[src/rtl/seg7_pkg.sv]
// Shared 7-segment definitions: glyph patterns (a..g,dp with dp=0), reader FSM states,
// digit-count upper bound and a one-hot to index helper.
package seg7_pkg;

  localparam int SEG7_MAX_DIGITS = 8;

  // Index k holds the pattern for hex value k; SEG[7]=a ... SEG[1]=g, SEG[0]=dp
  localparam logic [15:0][7:0] SEG7_GLYPHS = {
    8'h8E, 8'h9E, 8'h7A, 8'h9C, 8'h3E, 8'hEE, 8'hF6, 8'hFE,
    8'hE0, 8'hBE, 8'hB6, 8'h66, 8'hF2, 8'hDA, 8'h60, 8'hFC
  };

  typedef enum logic [1:0] {
    ST_IDLE  = 2'd0,
    ST_TRACK = 2'd1,
    ST_HOLD  = 2'd2
  } seg7_state_e;

  function automatic logic [2:0] seg7_onehot_idx(input logic [SEG7_MAX_DIGITS-1:0] onehot);
    logic [2:0] idx;
    idx = '0;
    for (int i = 0; i < SEG7_MAX_DIGITS; i++) begin
      if (onehot[i]) idx = 3'(i);
    end
    return idx;
  endfunction

endpackage

[src/rtl/seg7_pattern_to_hex.sv]
// Combinational reverse map of a 7-bit segment pattern (a..g) to a hex nibble.
// Unknown patterns, including blank, give nibble 0 with o_ok low.
module seg7_pattern_to_hex
  import seg7_pkg::*;
(
  input  logic [6:0] i_pattern,
  output logic       o_ok,
  output logic [3:0] o_nibble
);

  always_comb begin
    o_ok     = 1'b0;
    o_nibble = 4'h0;
    for (int k = 0; k < 16; k++) begin
      if (i_pattern == SEG7_GLYPHS[k][7:1]) begin
        o_ok     = 1'b1;
        o_nibble = 4'(k);
      end
    end
  end

endmodule

[src/rtl/seven_seg_scan_reader.sv]
// Reads a scanned 7-segment bus back into per-digit hex values after a stability window.
// Optional SEG_READER_ERR_CNT_EN adds o_err_cnt (bad glyph commits + multi-hot aborts).
//
// state    | meaning
// ST_IDLE  | no valid one-hot sample being tracked
// ST_TRACK | counting consecutive identical samples against r_ref
// ST_HOLD  | r_ref committed; wait for a change or invalid sample
module seven_seg_scan_reader
  import seg7_pkg::*;
#(
  parameter int NUM_DIGITS    = 4,
  parameter int STABLE_CYCLES = 16
) (
  input  logic                    i_clk,
  input  logic                    i_rst,
  input  logic [7:0]              i_seg,
  input  logic [NUM_DIGITS-1:0]   i_an,
  output logic [4*NUM_DIGITS-1:0] o_digits,
  output logic [NUM_DIGITS-1:0]   o_dp,
  output logic [NUM_DIGITS-1:0]   o_digit_ok,
  output logic                    o_update,
  output logic [2:0]              o_upd_idx,
  output logic                    o_frame_done
`ifdef SEG_READER_ERR_CNT_EN
  ,
  output logic [7:0]              o_err_cnt
`endif
);

  localparam int CNT_W  = (STABLE_CYCLES < 2) ? 1 : $clog2(STABLE_CYCLES + 1);
  localparam int SAMP_W = NUM_DIGITS + 8;

  logic [7:0]              r_seg_m, r_seg_s;
  logic [NUM_DIGITS-1:0]   r_an_m, r_an_s;
  seg7_state_e             r_state, w_state_nxt;
  logic [SAMP_W-1:0]       r_ref, w_ref_nxt;
  logic [CNT_W-1:0]        r_cnt, w_cnt_nxt;
  logic [4*NUM_DIGITS-1:0] r_digits;
  logic [NUM_DIGITS-1:0]   r_dp, r_digit_ok, r_seen;
  logic                    r_update, r_frame_done;
  logic [2:0]              r_upd_idx;

  logic [SAMP_W-1:0]       w_sample;
  logic                    w_valid, w_commit, w_glyph_ok;
  logic [3:0]              w_nibble;
  logic [NUM_DIGITS-1:0]   w_seen_nxt;

  assign w_sample   = {r_an_s, r_seg_s};
  assign w_valid    = $onehot(r_an_s);
  assign w_seen_nxt = r_seen | r_an_s;

  seg7_pattern_to_hex u_p2h (
    .i_pattern (r_seg_s[7:1]),
    .o_ok      (w_glyph_ok),
    .o_nibble  (w_nibble)
  );

  always_ff @(posedge i_clk) begin
    if (i_rst) begin
      r_seg_m <= '0;
      r_seg_s <= '0;
      r_an_m  <= '0;
      r_an_s  <= '0;
      r_state <= ST_IDLE;
      r_ref   <= '0;
      r_cnt   <= '0;
    end else begin
      r_seg_m <= i_seg;
      r_seg_s <= r_seg_m;
      r_an_m  <= i_an;
      r_an_s  <= r_an_m;
      r_state <= w_state_nxt;
      r_ref   <= w_ref_nxt;
      r_cnt   <= w_cnt_nxt;
    end
  end

  // With a one-cycle window every fresh valid sample commits straight into HOLD
  always_comb begin
    w_state_nxt = r_state;
    w_ref_nxt   = r_ref;
    w_cnt_nxt   = r_cnt;
    w_commit    = 1'b0;
    unique case (r_state)
      ST_IDLE: begin
        if (w_valid) begin
          w_ref_nxt = w_sample;
          w_cnt_nxt = CNT_W'(1);
          if (STABLE_CYCLES == 1) begin
            w_commit    = 1'b1;
            w_state_nxt = ST_HOLD;
          end else begin
            w_state_nxt = ST_TRACK;
          end
        end
      end
      ST_TRACK: begin
        if (!w_valid) begin
          w_state_nxt = ST_IDLE;
          w_cnt_nxt   = '0;
        end else if (w_sample == r_ref) begin
          w_cnt_nxt = r_cnt + CNT_W'(1);
          if (r_cnt == CNT_W'(STABLE_CYCLES - 1)) begin
            w_commit    = 1'b1;
            w_state_nxt = ST_HOLD;
          end
        end else begin
          w_ref_nxt = w_sample;
          w_cnt_nxt = CNT_W'(1);
        end
      end
      ST_HOLD: begin
        if (!w_valid) begin
          w_state_nxt = ST_IDLE;
          w_cnt_nxt   = '0;
        end else if (w_sample != r_ref) begin
          w_ref_nxt = w_sample;
          w_cnt_nxt = CNT_W'(1);
          if (STABLE_CYCLES == 1) begin
            w_commit = 1'b1;
          end else begin
            w_state_nxt = ST_TRACK;
          end
        end
      end
      default: begin
        w_state_nxt = ST_IDLE;
        w_cnt_nxt   = '0;
      end
    endcase
  end

  always_ff @(posedge i_clk) begin
    if (i_rst) begin
      r_digits     <= '0;
      r_dp         <= '0;
      r_digit_ok   <= '0;
      r_seen       <= '0;
      r_update     <= 1'b0;
      r_upd_idx    <= '0;
      r_frame_done <= 1'b0;
    end else begin
      r_update     <= 1'b0;
      r_frame_done <= 1'b0;
      if (w_commit) begin
        for (int i = 0; i < NUM_DIGITS; i++) begin
          if (r_an_s[i]) begin
            r_digits[4*i +: 4] <= w_nibble;
            r_dp[i]            <= r_seg_s[0];
            r_digit_ok[i]      <= w_glyph_ok;
          end
        end
        r_update  <= 1'b1;
        r_upd_idx <= seg7_onehot_idx(SEG7_MAX_DIGITS'(r_an_s));
        if (&w_seen_nxt) begin
          r_frame_done <= 1'b1;
          r_seen       <= '0;
        end else begin
          r_seen <= w_seen_nxt;
        end
      end
    end
  end

  assign o_digits     = r_digits;
  assign o_dp         = r_dp;
  assign o_digit_ok   = r_digit_ok;
  assign o_update     = r_update;
  assign o_upd_idx    = r_upd_idx;
  assign o_frame_done = r_frame_done;

`ifdef SEG_READER_ERR_CNT_EN
  logic       w_abort_multi;
  logic [7:0] r_err_cnt;

  // Only a window in progress counts as aborted; HOLD->IDLE is a normal end of scan
  assign w_abort_multi = (r_state == ST_TRACK) && (r_an_s != '0) && !w_valid;

  always_ff @(posedge i_clk) begin
    if (i_rst) begin
      r_err_cnt <= '0;
    end else if (((w_commit && !w_glyph_ok) || w_abort_multi) && (r_err_cnt != 8'hFF)) begin
      r_err_cnt <= r_err_cnt + 8'd1;
    end
  end

  assign o_err_cnt = r_err_cnt;
`endif

endmodule

[config.mk]
export PLATFORM = ihp-sg13g2
export DESIGN_NAME = seven_seg_scan_reader
export DESIGN_NICKNAME = d
export VERILOG_FILES = /design/src/rtl/seg7_pkg.sv /design/src/rtl/seg7_pattern_to_hex.sv /design/src/rtl/seven_seg_scan_reader.sv
export SDC_FILE = /design/constraint.sdc
export NUM_CORES = 1
export LEC_CHECK = 0
export BUFFER_PORTS_ARGS = -buffer_cell sg13g2_buf_2
export CORE_MARGIN = 20
export CORE_UTILIZATION = 49
export CTS_BUF_LIST = sg13g2_buf_4 sg13g2_buf_8
export CTS_CLUSTER_DIAMETER = 80
export CTS_CLUSTER_SIZE = 5
export DETAILED_ROUTE_END_ITERATION = 10
export PLACE_DENSITY = 0.73
export RECOVER_POWER = 100
export SYNTH_ARGS = -nofsm -noshare
export SYNTH_HDL_FRONTEND = slang
export SYNTH_SLANG_ARGS = --single-unit
[constraint.sdc]
create_clock -name i_clk -period 1.45 [get_ports i_clk]
set_clock_uncertainty 0.1 [all_clocks]
set_input_delay 0.145 -clock i_clk [delete_from_list [all_inputs] [get_ports i_clk]]
set_output_delay 0.145 -clock i_clk [all_outputs]
set_load 0.01 [all_outputs]
==> flow_summary_export.csv, run 1 <==
group,metric,value,unit
setup_path,worst-path-max-fanout,7,
clock_tree,cts_sinks,75,
logic_synthesis,synth-xor-area-share,3.25,%
sta,rsz0062_at_grt,"true",
setup_path,r2r_start,"r_ref[1]$_SDFFE_PP0P_",
setup_path,crit_path_start,"r_ref[1]$_SDFFE_PP0P_",
logic_synthesis,syn_inst,352,
clock_tree,htree_num_levels,4,
clock_tree,clockRootBuffer,"buf_4",
setup_path,reg2reg_setup_slack,-0.06,ns
route,drt_first_pass_iters,4,
setup_path,crit_end,"r_ref[4]$_SDFFE_PP0P_",
logic_synthesis,synth_comb_area_leader,"simple AND/OR/NAND/NOR gates",
sta,setup_viol,16,
sta,min_period,1.51,ns
status,violations,"fanout limit, setup timing",
hold_path,holdPathStages,1,
global_routing,grtUsageTotal,6.25,%
power_and_ir_drop,vdd_drop_max,7.44,mV
logic_synthesis,yosys_warnings,1,
logic_synthesis,synth.most_common_cell,"dfrbpq_1",
global_routing,grt_max_degree,17,
logic_synthesis,synthDistinctLibCells,32,
placement,place_hpwl,8140,um
route,drt_iter0_markers,134,
logic_synthesis,synth_area_leader_cell,"dfrbpq_1",
clock_tree,clk_pin_slew_worst_paths,0.03,ns
setup_path,setup.worst_path.end_class,"register",
die,start_util,50.7,%
die,num_rows,30,
route,drcViolationCount,0,
setup_path,worstRegToRegCells,9,
logic_synthesis,synth_common_cells,"75 x dfrbpq_1, 44 x and2_1, 37 x mux2_1",
power_and_ir_drop,clockPowerShare,30.1,%
setup_path,arrival,1.62,ns
logic_synthesis,synthTopCellsByArea,"dfrbpq_1 55%, mux2_1 10%, and2_1 6.0%, nor2b_1 3.8%, xor2_1 3.0%",
die,die_h,157,um
setup_path,required,1.57,ns
route,finalWirelength,10900,um
global_routing,grt_pass1_vias,2822,
route,vias,2795,
sta,fin_hold_ws,0.156,ns
sta,hold_viol_final,0,
global_routing,grt_pass1_wl,17200,um
finish,nFillCells,657,
placement,gp_congestion,0.479,
clock_tree,clk_path_buf_depth,2,
setup_path,startpoint_type,"register",
power_and_ir_drop,p_int,3.85,mW
finish,drive_above_1_share,14.3,%
placement,port_buffers,41,
finish,utilization,65.3,%
logic_synthesis,synth_compound_area_share,5.84,%
hold_path,hp-class,"register to register",
finish,area_delta_synth_final,28.9,%
die,die_w,157,um
die,pin_count,43,
clock_tree,cts_buffers,17,
logic_synthesis,synthSimpleGateAreaFrac,21.2,%
route,vias_per_cell,5.19,
route,postRouteAntennaNets,0,
power_and_ir_drop,power_density,526,nW/um2
sta,max_slew_margin,90.4,%
flow_run,cap_viol_max_count,0,
sta,worst_slew_pin_slew,0.240,ns
finish,n_antenna_cell,0,
logic_synthesis,syn-cell-area,6710,um2
clock_tree,clk_latency,0.33,ns
clock_tree,cts_tree,"built",
sta,final.setup.worst_slack,-0.0568,ns
logic_synthesis,synth-main-ff-cell,"dfrbpq_1",
logic_synthesis,syn_avg_cell_area,19.1,um2
logic_synthesis,ys_seq_area_share,54.8,%
power_and_ir_drop,sw_frac_of_total,15.3,%
logic_synthesis,synth_mux_area_share,10.0,%
route,detail_route.wl_per_cell,20.3,um
sta,fmax,664,MHz
global_routing,gr-total-overflow,0,
power_and_ir_drop,seqPwrFrac,63.0,%
power_and_ir_drop,power,4.55,mW
die,dieArea,24600,um2
power_and_ir_drop,leakage,339,nW
setup_path,r2r_end,"r_ref[4]$_SDFFE_PP0P_",
power_and_ir_drop,p_sw,0.694,mW
die,taps,0,
die,coreArea,13200,um2
setup_path,crit_type,"register to register",
sta,tns,-0.650,ns
logic_synthesis,ys_ff_latch,75,
status,status,"finished with violations",
logic_synthesis,synth_top_area_share,54.8,%
sta,period_share,104,%
power_and_ir_drop,comb_power_share,6.9,%
finish,num-nets-final,550,
sta,drv_fanout,1,
global_routing,antenna_found_initial,0,
sta,slew_violations,0,
logic make-up (layout without fill, tap and decap cells):
group                  after synthesis  in the layout
AND/OR/NAND/NOR                    149            149
flip-flops                          75             75
AO/OA/AOI/OAI                       39             39
multiplexers                        37             37
buffers and inverters               35            148
XOR/XNOR                            15             15
other                                2             76
power groups by stage:
| stage | Clock, mW | Sequential [mW] | Combinational [mW] |
|---|---|---|---|
| 3_5_place_dp | 0 | 2.89 | 0.246 |
| 6_report | 1.37 | 2.86 | 0.314 |
| 4_1_cts | 1.41 | 2.86 | 0.291 |
| 3_3_place_gp | 0 | 2.89 | 0.240 |
| 5_1_grt | 1.49 | 2.86 | 0.340 |
| 2_1_floorplan | 0 | 2.89 | 0.181 |
sequential cells by signal, indices dropped and copies added (netlist names):
signal,count
r_state,2
r_an_m,4
o_upd_idx,2
o_dp,4
o_update,1
r_cnt,5
r_seg_s,8
r_ref,12
o_digit_ok,4
o_digits,16
r_an_s,4
r_seg_m,8
r_seen,4
o_frame_done,1
repair_timing:
action | CTS | global route
hold buffers | 13 | 0
endpoints found under the setup margin | 32 | 49
gates resized for setup | 10 | 22
setup buffers | 7 | 4
pin swaps | 8 | 19
endpoints found under the hold margin | 15 | 0
layout make-up:
cell class | count | area, um2 | area share, %
flip-flops and latches | 75 | 3690 | 42.6
multi-input cells | 240 | 2720 | 31.5
repair buffers | 114 | 1200 | 13.9
tie cells | 76 | 552 | 6.38
clock buffers | 17 | 392 | 4.53
inverters | 12 | 65.3 | 0.756
clock inverters | 5 | 27.2 | 0.315
stage by stage:
| step | instance area (um2) | worst slack, ns | instances |
|---|---|---|---|
| floorplan | 7240 | 0.0681 | 426 |
| global placement | 7820 | -0.0748 | 493 |
| detailed placement | 7820 | -0.0987 | 493 |
| CTS | 8580 | 0.00225 | 535 |
| global route | 8640 | -0.127 | 539 |
| finish | 8640 | -0.0568 | 539 |
cells in the final DEF (no fill, tap or decap), drive strengths merged:
master / n
a21o: 5
a21oi: 16
a221oi: 2
a22oi: 2
and2: 44
and3: 2
and4: 2
buf: 118
dfrbpq: 75
dlygate4sd3: 13
inv: 17
mux2: 37
nand2: 14
nand2b: 7
nand3: 11
nand3b: 4
nand4: 6
nor2: 14
nor2b: 28
nor3: 4
nor4: 7
o21ai: 14
or2: 2
or3: 2
or4: 2
tiehi: 75
tielo: 1
xnor2: 1
xor2: 14
critical path: stages, from the launching register on:
cell	delay [ns]
dfrbpq_1	0.19
xor2_1	0.12
nor4_2	0.17
buf_1	0.15
nand4_1	0.15
nand3_1	0.07
buf_4	0.12
buf_16	0.08
mux2_1	0.16
and2_1	0.08
worst min path at each step:
stage                                     start               endpoint  slack [ns]
after global routing       r_an_m[2]$_SDFF_PP0_   r_an_s[2]$_SDFF_PP0_        0.16
after detailed placement  r_seg_m[2]$_SDFF_PP0_  r_seg_s[2]$_SDFF_PP0_        0.15
after global placement    r_seg_m[6]$_SDFF_PP0_  r_seg_s[6]$_SDFF_PP0_        0.15
final                     r_seg_m[2]$_SDFF_PP0_  r_seg_s[2]$_SDFF_PP0_        0.16
after CTS                 r_seg_m[2]$_SDFF_PP0_  r_seg_s[2]$_SDFF_PP0_        0.16
after floorplan                         i_an[0]   r_an_m[0]$_SDFF_PP0_        0.14
layer usage:
layer | up-vias | wire (um) | GRT usage [%]
Metal5 | - | 0 | 0
Metal4 | 0 | 255 | 0
Metal3 | 51 | 4610 | 9.51
Metal2 | 1204 | 6060 | 16.3
Metal1 | 1540 | - | -
No activity file was read; power rests on OpenSTA's default activity.
==> inputs of run 2 (changes only) <==
--- a/config.mk
+++ b/config.mk
@@ -12,7 +12,7 @@
 export CTS_CLUSTER_DIAMETER = 80
 export CTS_CLUSTER_SIZE = 5
 export DETAILED_ROUTE_END_ITERATION = 10
-export PLACE_DENSITY = 0.73
+export PLACE_DENSITY_LB_ADDON = 0.15
 export RECOVER_POWER = 100
 export SYNTH_ARGS = -nofsm -noshare
 export SYNTH_HDL_FRONTEND = slang
==> run 2 against run 1 <==
  * The run still ends with fanout limit, setup timing unresolved
  * Largest power group unchanged
  * Sequential share of layout area up 0.28 points
  * Sequential power about the same
  * Setup slack better by 0.039 ns
  * Critical path depth down 2
  * Global-route usage about the same
  * Critical path type unchanged
  * Wire length down 1.3%
==> flow_summary_export.csv, run 2 (synthesis results as in run 1) <==
group,metric,value,unit
die,die_w,157,um
placement,port_buffers,41,
setup_path,required,1.56,ns
global_routing,grt_pass1_wl,17300,um
global_routing,grtUsageTotal,6.25,%
global_routing,grt_pass1_vias,2808,
sta,hold_viol_final,0,
sta,worst_slew_pin_slew,0.240,ns
finish,drive_above_1_share,13.4,%
global_routing,gr-total-overflow,0,
flow_run,cap_viol_max_count,0,
die,start_util,50.7,%
die,die_h,157,um
placement,placed_area,7780,um2
sta,min_period,1.47,ns
sta,setup_viol,18,
finish,n_antenna_cell,0,
die,taps,0,
sta,drv_fanout,1,
clock_tree,clk_path_buf_depth,2,
setup_path,crit_chain,"xor2_1 > nor4_2 > and3_2 > nand3_1 > buf_8 > mux2_1 > and2_1",
sta,fmax,681,MHz
route,vias,2768,
global_routing,grt_max_degree,17,
route,vias_per_cell,5.10,
setup_path,max_stage_delay,0.24,ns
sta,max_slew_margin,90.4,%
finish,area_delta_synth_final,28.1,%
setup_path,arrival,1.58,ns
route,postRouteAntennaNets,0,
status,violations,"fanout limit, setup timing",
power_and_ir_drop,leakage,336,nW
die,pin_count,43,
finish,utilization,64.9,%
route,drt_first_pass_iters,4,
clock_tree,htree_num_levels,4,
finish,num-nets-final,554,
clock_tree,clk_pin_slew_worst_paths,0.03,ns
setup_path,crit_type,"register to register",
finish,largest_reg_flops,16,
power_and_ir_drop,vdd_drop_max,11.1,mV
route,drcViolationCount,0,
finish,mostFrequentLayoutCells,"75 x tiehi, 69 x dfrbpq_1, 67 x buf_1, 43 x and2_1, 37 x mux2_1",
placement,place_hpwl,8080,um
die,coreArea,13200,um2
setup_path,worst-path-max-fanout,7,
clock_tree,clockRootBuffer,"buf_4",
sta,rsz0062_at_grt,"true",
finish,final_area,8590,um2
status,status,"finished with violations",
die,dieArea,24600,um2
global_routing,antenna_found_initial,0,
setup_path,startpoint_type,"register",
route,finalWirelength,10800,um
clock_tree,cts_buffers,17,
placement,gp_congestion,0.508,
clock_tree,cts_tree,"built",
clock_tree,cts_sinks,75,
hold_path,hp-class,"register to register",
sta,slew_violations,0,
clock_tree,clk_latency,0.33,ns
setup_path,cp_slowest_cell,"and3_2",
sta,period_share,101,%
route,detail_route.wl_per_cell,19.9,um
finish,mostFrequentLayoutCell,"tiehi",
route,drt_iter0_markers,176,
sta,final.setup.worst_slack,-0.0182,ns
setup_path,setup.worst_path.end_class,"register",
die,num_rows,30,
power_and_ir_drop,power_density,528,nW/um2
[run 2: layout make-up]
class / instances / area, um2
tie: 76 / 552
clock inverter: 5 / 27.2
timing repair buffer: 118 / 1140
multi-input combinational: 240 / 2730
fill: 681 / 4640
clock buffer: 17 / 392
inverter: 12 / 65.3
sequential: 75 / 3690
[run 2: power breakdown]
group	internal, mW	switching, mW
sequential	2.85	0.0144
clock	0.840	0.540
combinational	0.151	0.143
total	3.84	0.697
[run 2: worst max-delay path, delay by kind of cell, from the launching register on]
kind	cells	cell delay, ns
xor gates and xnor gates	1	0.11
buffers and inverters	1	0.13
DFF	1	0.19
muxes	1	0.13
and+or+nand+nor	4	0.69
[run 2: final timing paths]
kind / slack, ns / depth (start not counted) / from / endpoint
worst max-delay path: -0.02 / 7 / r_ref[11]$_SDFFE_PP0P_ / o_dp[1]$_SDFFE_PP0P_
worst min-delay path: 0.16 / 1 / r_an_m[1]$_SDFF_PP0_ / r_an_s[1]$_SDFF_PP0_
worst max register to register: -0.02 / 7 / r_ref[11]$_SDFFE_PP0P_ / o_dp[1]$_SDFFE_PP0P_
worst min register to register: 0.16 / 1 / r_an_m[1]$_SDFF_PP0_ / r_an_s[1]$_SDFF_PP0_
[run 2: routing by layer]
layer / global-route usage (%) / wire, um
Metal5: 0 / 0
Metal4: 0 / 238
Metal3: 9.40 / 4540
Metal2: 16.4 / 6010
[run 2: per-stage QoR]
| stage | hold slack, ns | total power [mW] | worst slack [ns] | std cells | TNS [ns] |
|---|---|---|---|---|---|
| 2_1_floorplan | 0.135 | 3.07 | 0.0681 | 426 | 0 |
| 3_3_place_gp | 0.149 | 3.13 | -0.0174 | 492 | -0.0589 |
| 3_5_place_dp | 0.148 | 3.13 | -0.0330 | 492 | -0.287 |
| 4_1_cts | 0.157 | 4.55 | -0.00177 | 531 | -0.00177 |
| 5_1_grt | 0.161 | 4.69 | -0.0793 | 543 | -2.16 |
| 6_report | 0.157 | 4.54 | -0.0182 | 543 | -0.136 |
[run 2: what timing repair did]
item / 4_1_cts / 5_1_grt
setup buffers: 4 / 12
hold endpoints to repair: 14 / 0
pin swaps: 8 / 17
hold buffers: 13 / 0
gates resized for setup: 9 / 20
endpoints found under the setup margin: 35 / 45
==> inputs of run 3 (changes only) <==
--- a/config.mk
+++ b/config.mk
@@ -5,6 +5,7 @@
 export SDC_FILE = /design/constraint.sdc
 export NUM_CORES = 1
 export LEC_CHECK = 0
+export ABC_AREA = 1
 export BUFFER_PORTS_ARGS = -buffer_cell sg13g2_buf_2
 export CORE_MARGIN = 20
 export CORE_UTILIZATION = 49
==> run 3 against run 2 <==
  * The flow finishes with violations (fanout limit)
  * Via count grew 15%
  * Flip-flop and latch count is the same
  * Critical path depth grew 4
  * Clock power is essentially flat
  * Sequential power grew 2%
  * Core utilization grew 0.35 points
  * Synthesized cell count grew 28%
  * Wire length grew 13%
  * First-iteration DRC count shrank 31%
  * Fmax grew 4.5%
  * Critical path type unchanged
  * Critical endpoint is now o_dp[0]$_SDFFE_PP0P_
==> flow_summary_export.csv, run 3 <==
group,metric,value,unit
status,status,"finished with violations",
status,violations,"fanout limit",
route,drt_first_pass_iters,4,
clock_tree,cts_sinks,75,
global_routing,antenna_found_initial,0,
sta,fmax,712,MHz
placement,port_buffers,41,
sta,setup_viol,0,
global_routing,grt_pass1_wl,19800,um
sta,rsz0062_at_grt,"true",
clock_tree,cts_buffers,17,
flow_run,cap_viol_max_count,0,
route,dr_wl_metal3,5080,um
placement,place_hpwl,9350,um
global_routing,grt_max_degree,17,
placement,gp_congestion,0.504,
power_and_ir_drop,vdd_drop_max,7.17,mV
logic_synthesis,synth.most_common_cell,"nor2_1",
setup_path,crit_type,"register to register",
route,vias,3177,
logic_synthesis,synthTopCellsByArea,"dfrbpq_1 53%, nor2_1 9.7%, nand2_1 8.9%, nand3_1 6.5%, nor2b_1 4.0%",
route,metal2_length,6780,um
logic_synthesis,ys_seq_area_share,53.5,%
hold_path,hold_end,"r_seg_s[5]$_SDFF_PP0_",
finish,area_delta_synth_final,27.2,%
hold_path,hp-class,"register to register",
finish,mostFrequentLayoutCells,"85 x nor2_1, 78 x nand2_1, 78 x buf_1, 75 x tiehi, 63 x dfrbpq_1",
sta,period_share,96.9,%
sta,worst_slew_pin_slew,0.227,ns
setup_path,r2r_end,"o_dp[0]$_SDFFE_PP0P_",
logic_synthesis,synth-main-ff-cell,"dfrbpq_1",
setup_path,reg2reg_setup_slack,0.05,ns
power_and_ir_drop,power_density,532,nW/um2
logic_synthesis,syn_avg_cell_area,15.3,um2
finish,drive_above_1_share,12.5,%
setup_path,worstRegToRegCells,11,
finish,nFillCells,726,
clock_tree,clk_pin_slew_worst_paths,0.04,ns
logic_synthesis,synth_common_cells,"92 x nor2_1, 84 x nand2_1, 75 x dfrbpq_1",
finish,n_antenna_cell,0,
die,dieArea,25100,um2
logic_synthesis,ys_ff_latch,75,
sta,slew_violations,0,
finish,largest_reg_flops,16,
route,dr_wl_metal4,322,um
logic_synthesis,synth_top_area_share,53.5,%
clock_tree,clk_path_buf_depth,2,
hold_path,hp-start,"r_seg_m[5]$_SDFF_PP0_",
finish,num-nets-final,657,
sta,drv_fanout,1,
sta,tns,0,ns
sta,hold_viol_final,0,
clock_tree,clockRootBuffer,"buf_4",
clock_tree,clk_latency,0.33,ns
clock_tree,cts_tree,"built",
setup_path,worst-path-max-fanout,6,
setup_path,arrival,1.52,ns
route,drcViolationCount,0,
clock_tree,htree_num_levels,4,
finish,final_area,8740,um2
sta,max_slew_margin,90.9,%
hold_path,holdPathStages,1,
setup_path,setup.worst_path.end_class,"register",
die,num_rows,30,
logic_synthesis,syn-cell-area,6870,um2
global_routing,grtUsageTotal,6.79,%
route,top_layer_used,"Metal4",
logic_synthesis,syn_inst,449,
route,drt_iter0_markers,121,
global_routing,gr-total-overflow,0,
die,die_h,158,um
finish,mostFrequentLayoutCell,"nor2_1",
logic_synthesis,synth_area_leader_cell,"dfrbpq_1",
route,postRouteAntennaNets,0,
die,die_w,158,um
die,pin_count,43,
route,vias_per_cell,4.92,
die,taps,0,
die,start_util,51.3,%
finish,utilization,65.3,%
setup_path,required,1.57,ns
die,coreArea,13400,um2
setup_path,startpoint_type,"register",
power_and_ir_drop,leakage,327,nW
logic_synthesis,synthDistinctLibCells,25,
global_routing,grt_pass1_vias,3216,
logic_synthesis,yosys_warnings,1,
sta,min_period,1.40,ns
placement,placed_area,7890,um2
route,finalWirelength,12200,um
route,detail_route.wl_per_cell,18.9,um
setup_path,r2r_start,"r_an_s[3]$_SDFF_PP0_",
## run 3: cell count changes after synthesis, sizes merged, moves of 6 or more
cell	change
nor3	+12
nor4	-7
and2	-42
nor2	+78
nand2	+73
nand4	-6
mux2	-37
o21ai	-6
nand3	+38
xnor2	+12
xor2	-12
inv	+22
## run 3: through the flow
| stage | power [mW] | std cells | worst slack, ns | hold WS [ns] |
|---|---|---|---|---|
| after global routing | 4.82 | 646 | -0.0540 | 0.166 |
| after CTS | 4.65 | 631 | 0.0278 | 0.157 |
| after floorplan | 3.17 | 523 | 0.0311 | 0.135 |
| after detailed placement | 3.24 | 596 | -0.0639 | 0.148 |
| final | 4.65 | 646 | 0.0456 | 0.157 |
| after global placement | 3.23 | 596 | -0.0524 | 0.148 |
## run 3: cell families after synthesis
| family | synth area share [%] |
|---|---|
| buffers and inverters | 7.02 |
| flip-flops | 53.5 |
| XOR/XNOR | 3.17 |
| AO/OA/AOI/OAI | 3.38 |
| other | 0.211 |
| AND/OR/NAND/NOR | 32.8 |
## run 3: worst max-delay path by stage
stage	startpoint	to	slack, ns	cells after the start
final	r_an_s[3]$_SDFF_PP0_	o_dp[0]$_SDFFE_PP0P_	0.05	11
after global placement	r_an_s[0]$_SDFF_PP0_	o_digits[13]$_SDFFE_PP0P_	-0.05	9
after detailed placement	r_an_s[0]$_SDFF_PP0_	o_upd_idx[0]$_SDFFE_PP0P_	-0.06	8
after CTS	r_seg_s[6]$_SDFF_PP0_	r_ref[4]$_SDFFE_PP0P_	0.03	10
after global routing	r_an_s[2]$_SDFF_PP0_	o_digits[5]$_SDFFE_PP0P_	-0.05	11
after floorplan	r_an_s[3]$_SDFF_PP0_	o_digits[2]$_SDFFE_PP0P_	0.03	11
## run 3: layout make-up
cell class	instances	area, um2	share of cell area [%]
clock buffers	17	392	4.48
tie cells	76	552	6.31
flip-flops and latches	75	3700	42.3
repair buffers	119	1120	12.8
clock inverters	5	27.2	0.311
multi-input cells	320	2760	31.6
inverters	34	192	2.20
## run 3: per-layer routing
metal   vias up  GRT usage (%)
Metal5        -              0
Metal4        0         0.0538
Metal3       69           10.3
Metal2     1322           17.8
Metal1     1786              -
## run 3: timing repair
action                                  CTS  global route
pin swaps                                 2            19
hold buffers                             13             0
endpoints found under the setup margin   33            49
endpoints found under the hold margin    12             0
resized for setup                         8            28
setup buffers                             3            16
## run 3: critical path: stages, from the launching register on
cell,delay (ns)
dfrbpq_2,0.21
inv_2,0.07
nand2_2,0.07
o21ai_1,0.05
o21ai_1,0.10
nor3_2,0.16
nor2b_2,0.18
buf_8,0.10
buf_4,0.10
nand3_1,0.07
nand2_1,0.05
nor2_1,0.03
## run 3: power by group
| part | internal [mW] | switching (mW) |
|---|---|---|
| logic | 0.150 | 0.192 |
| clock network | 0.841 | 0.541 |
| registers | 2.89 | 0.0322 |
| total | 3.88 | 0.765 |
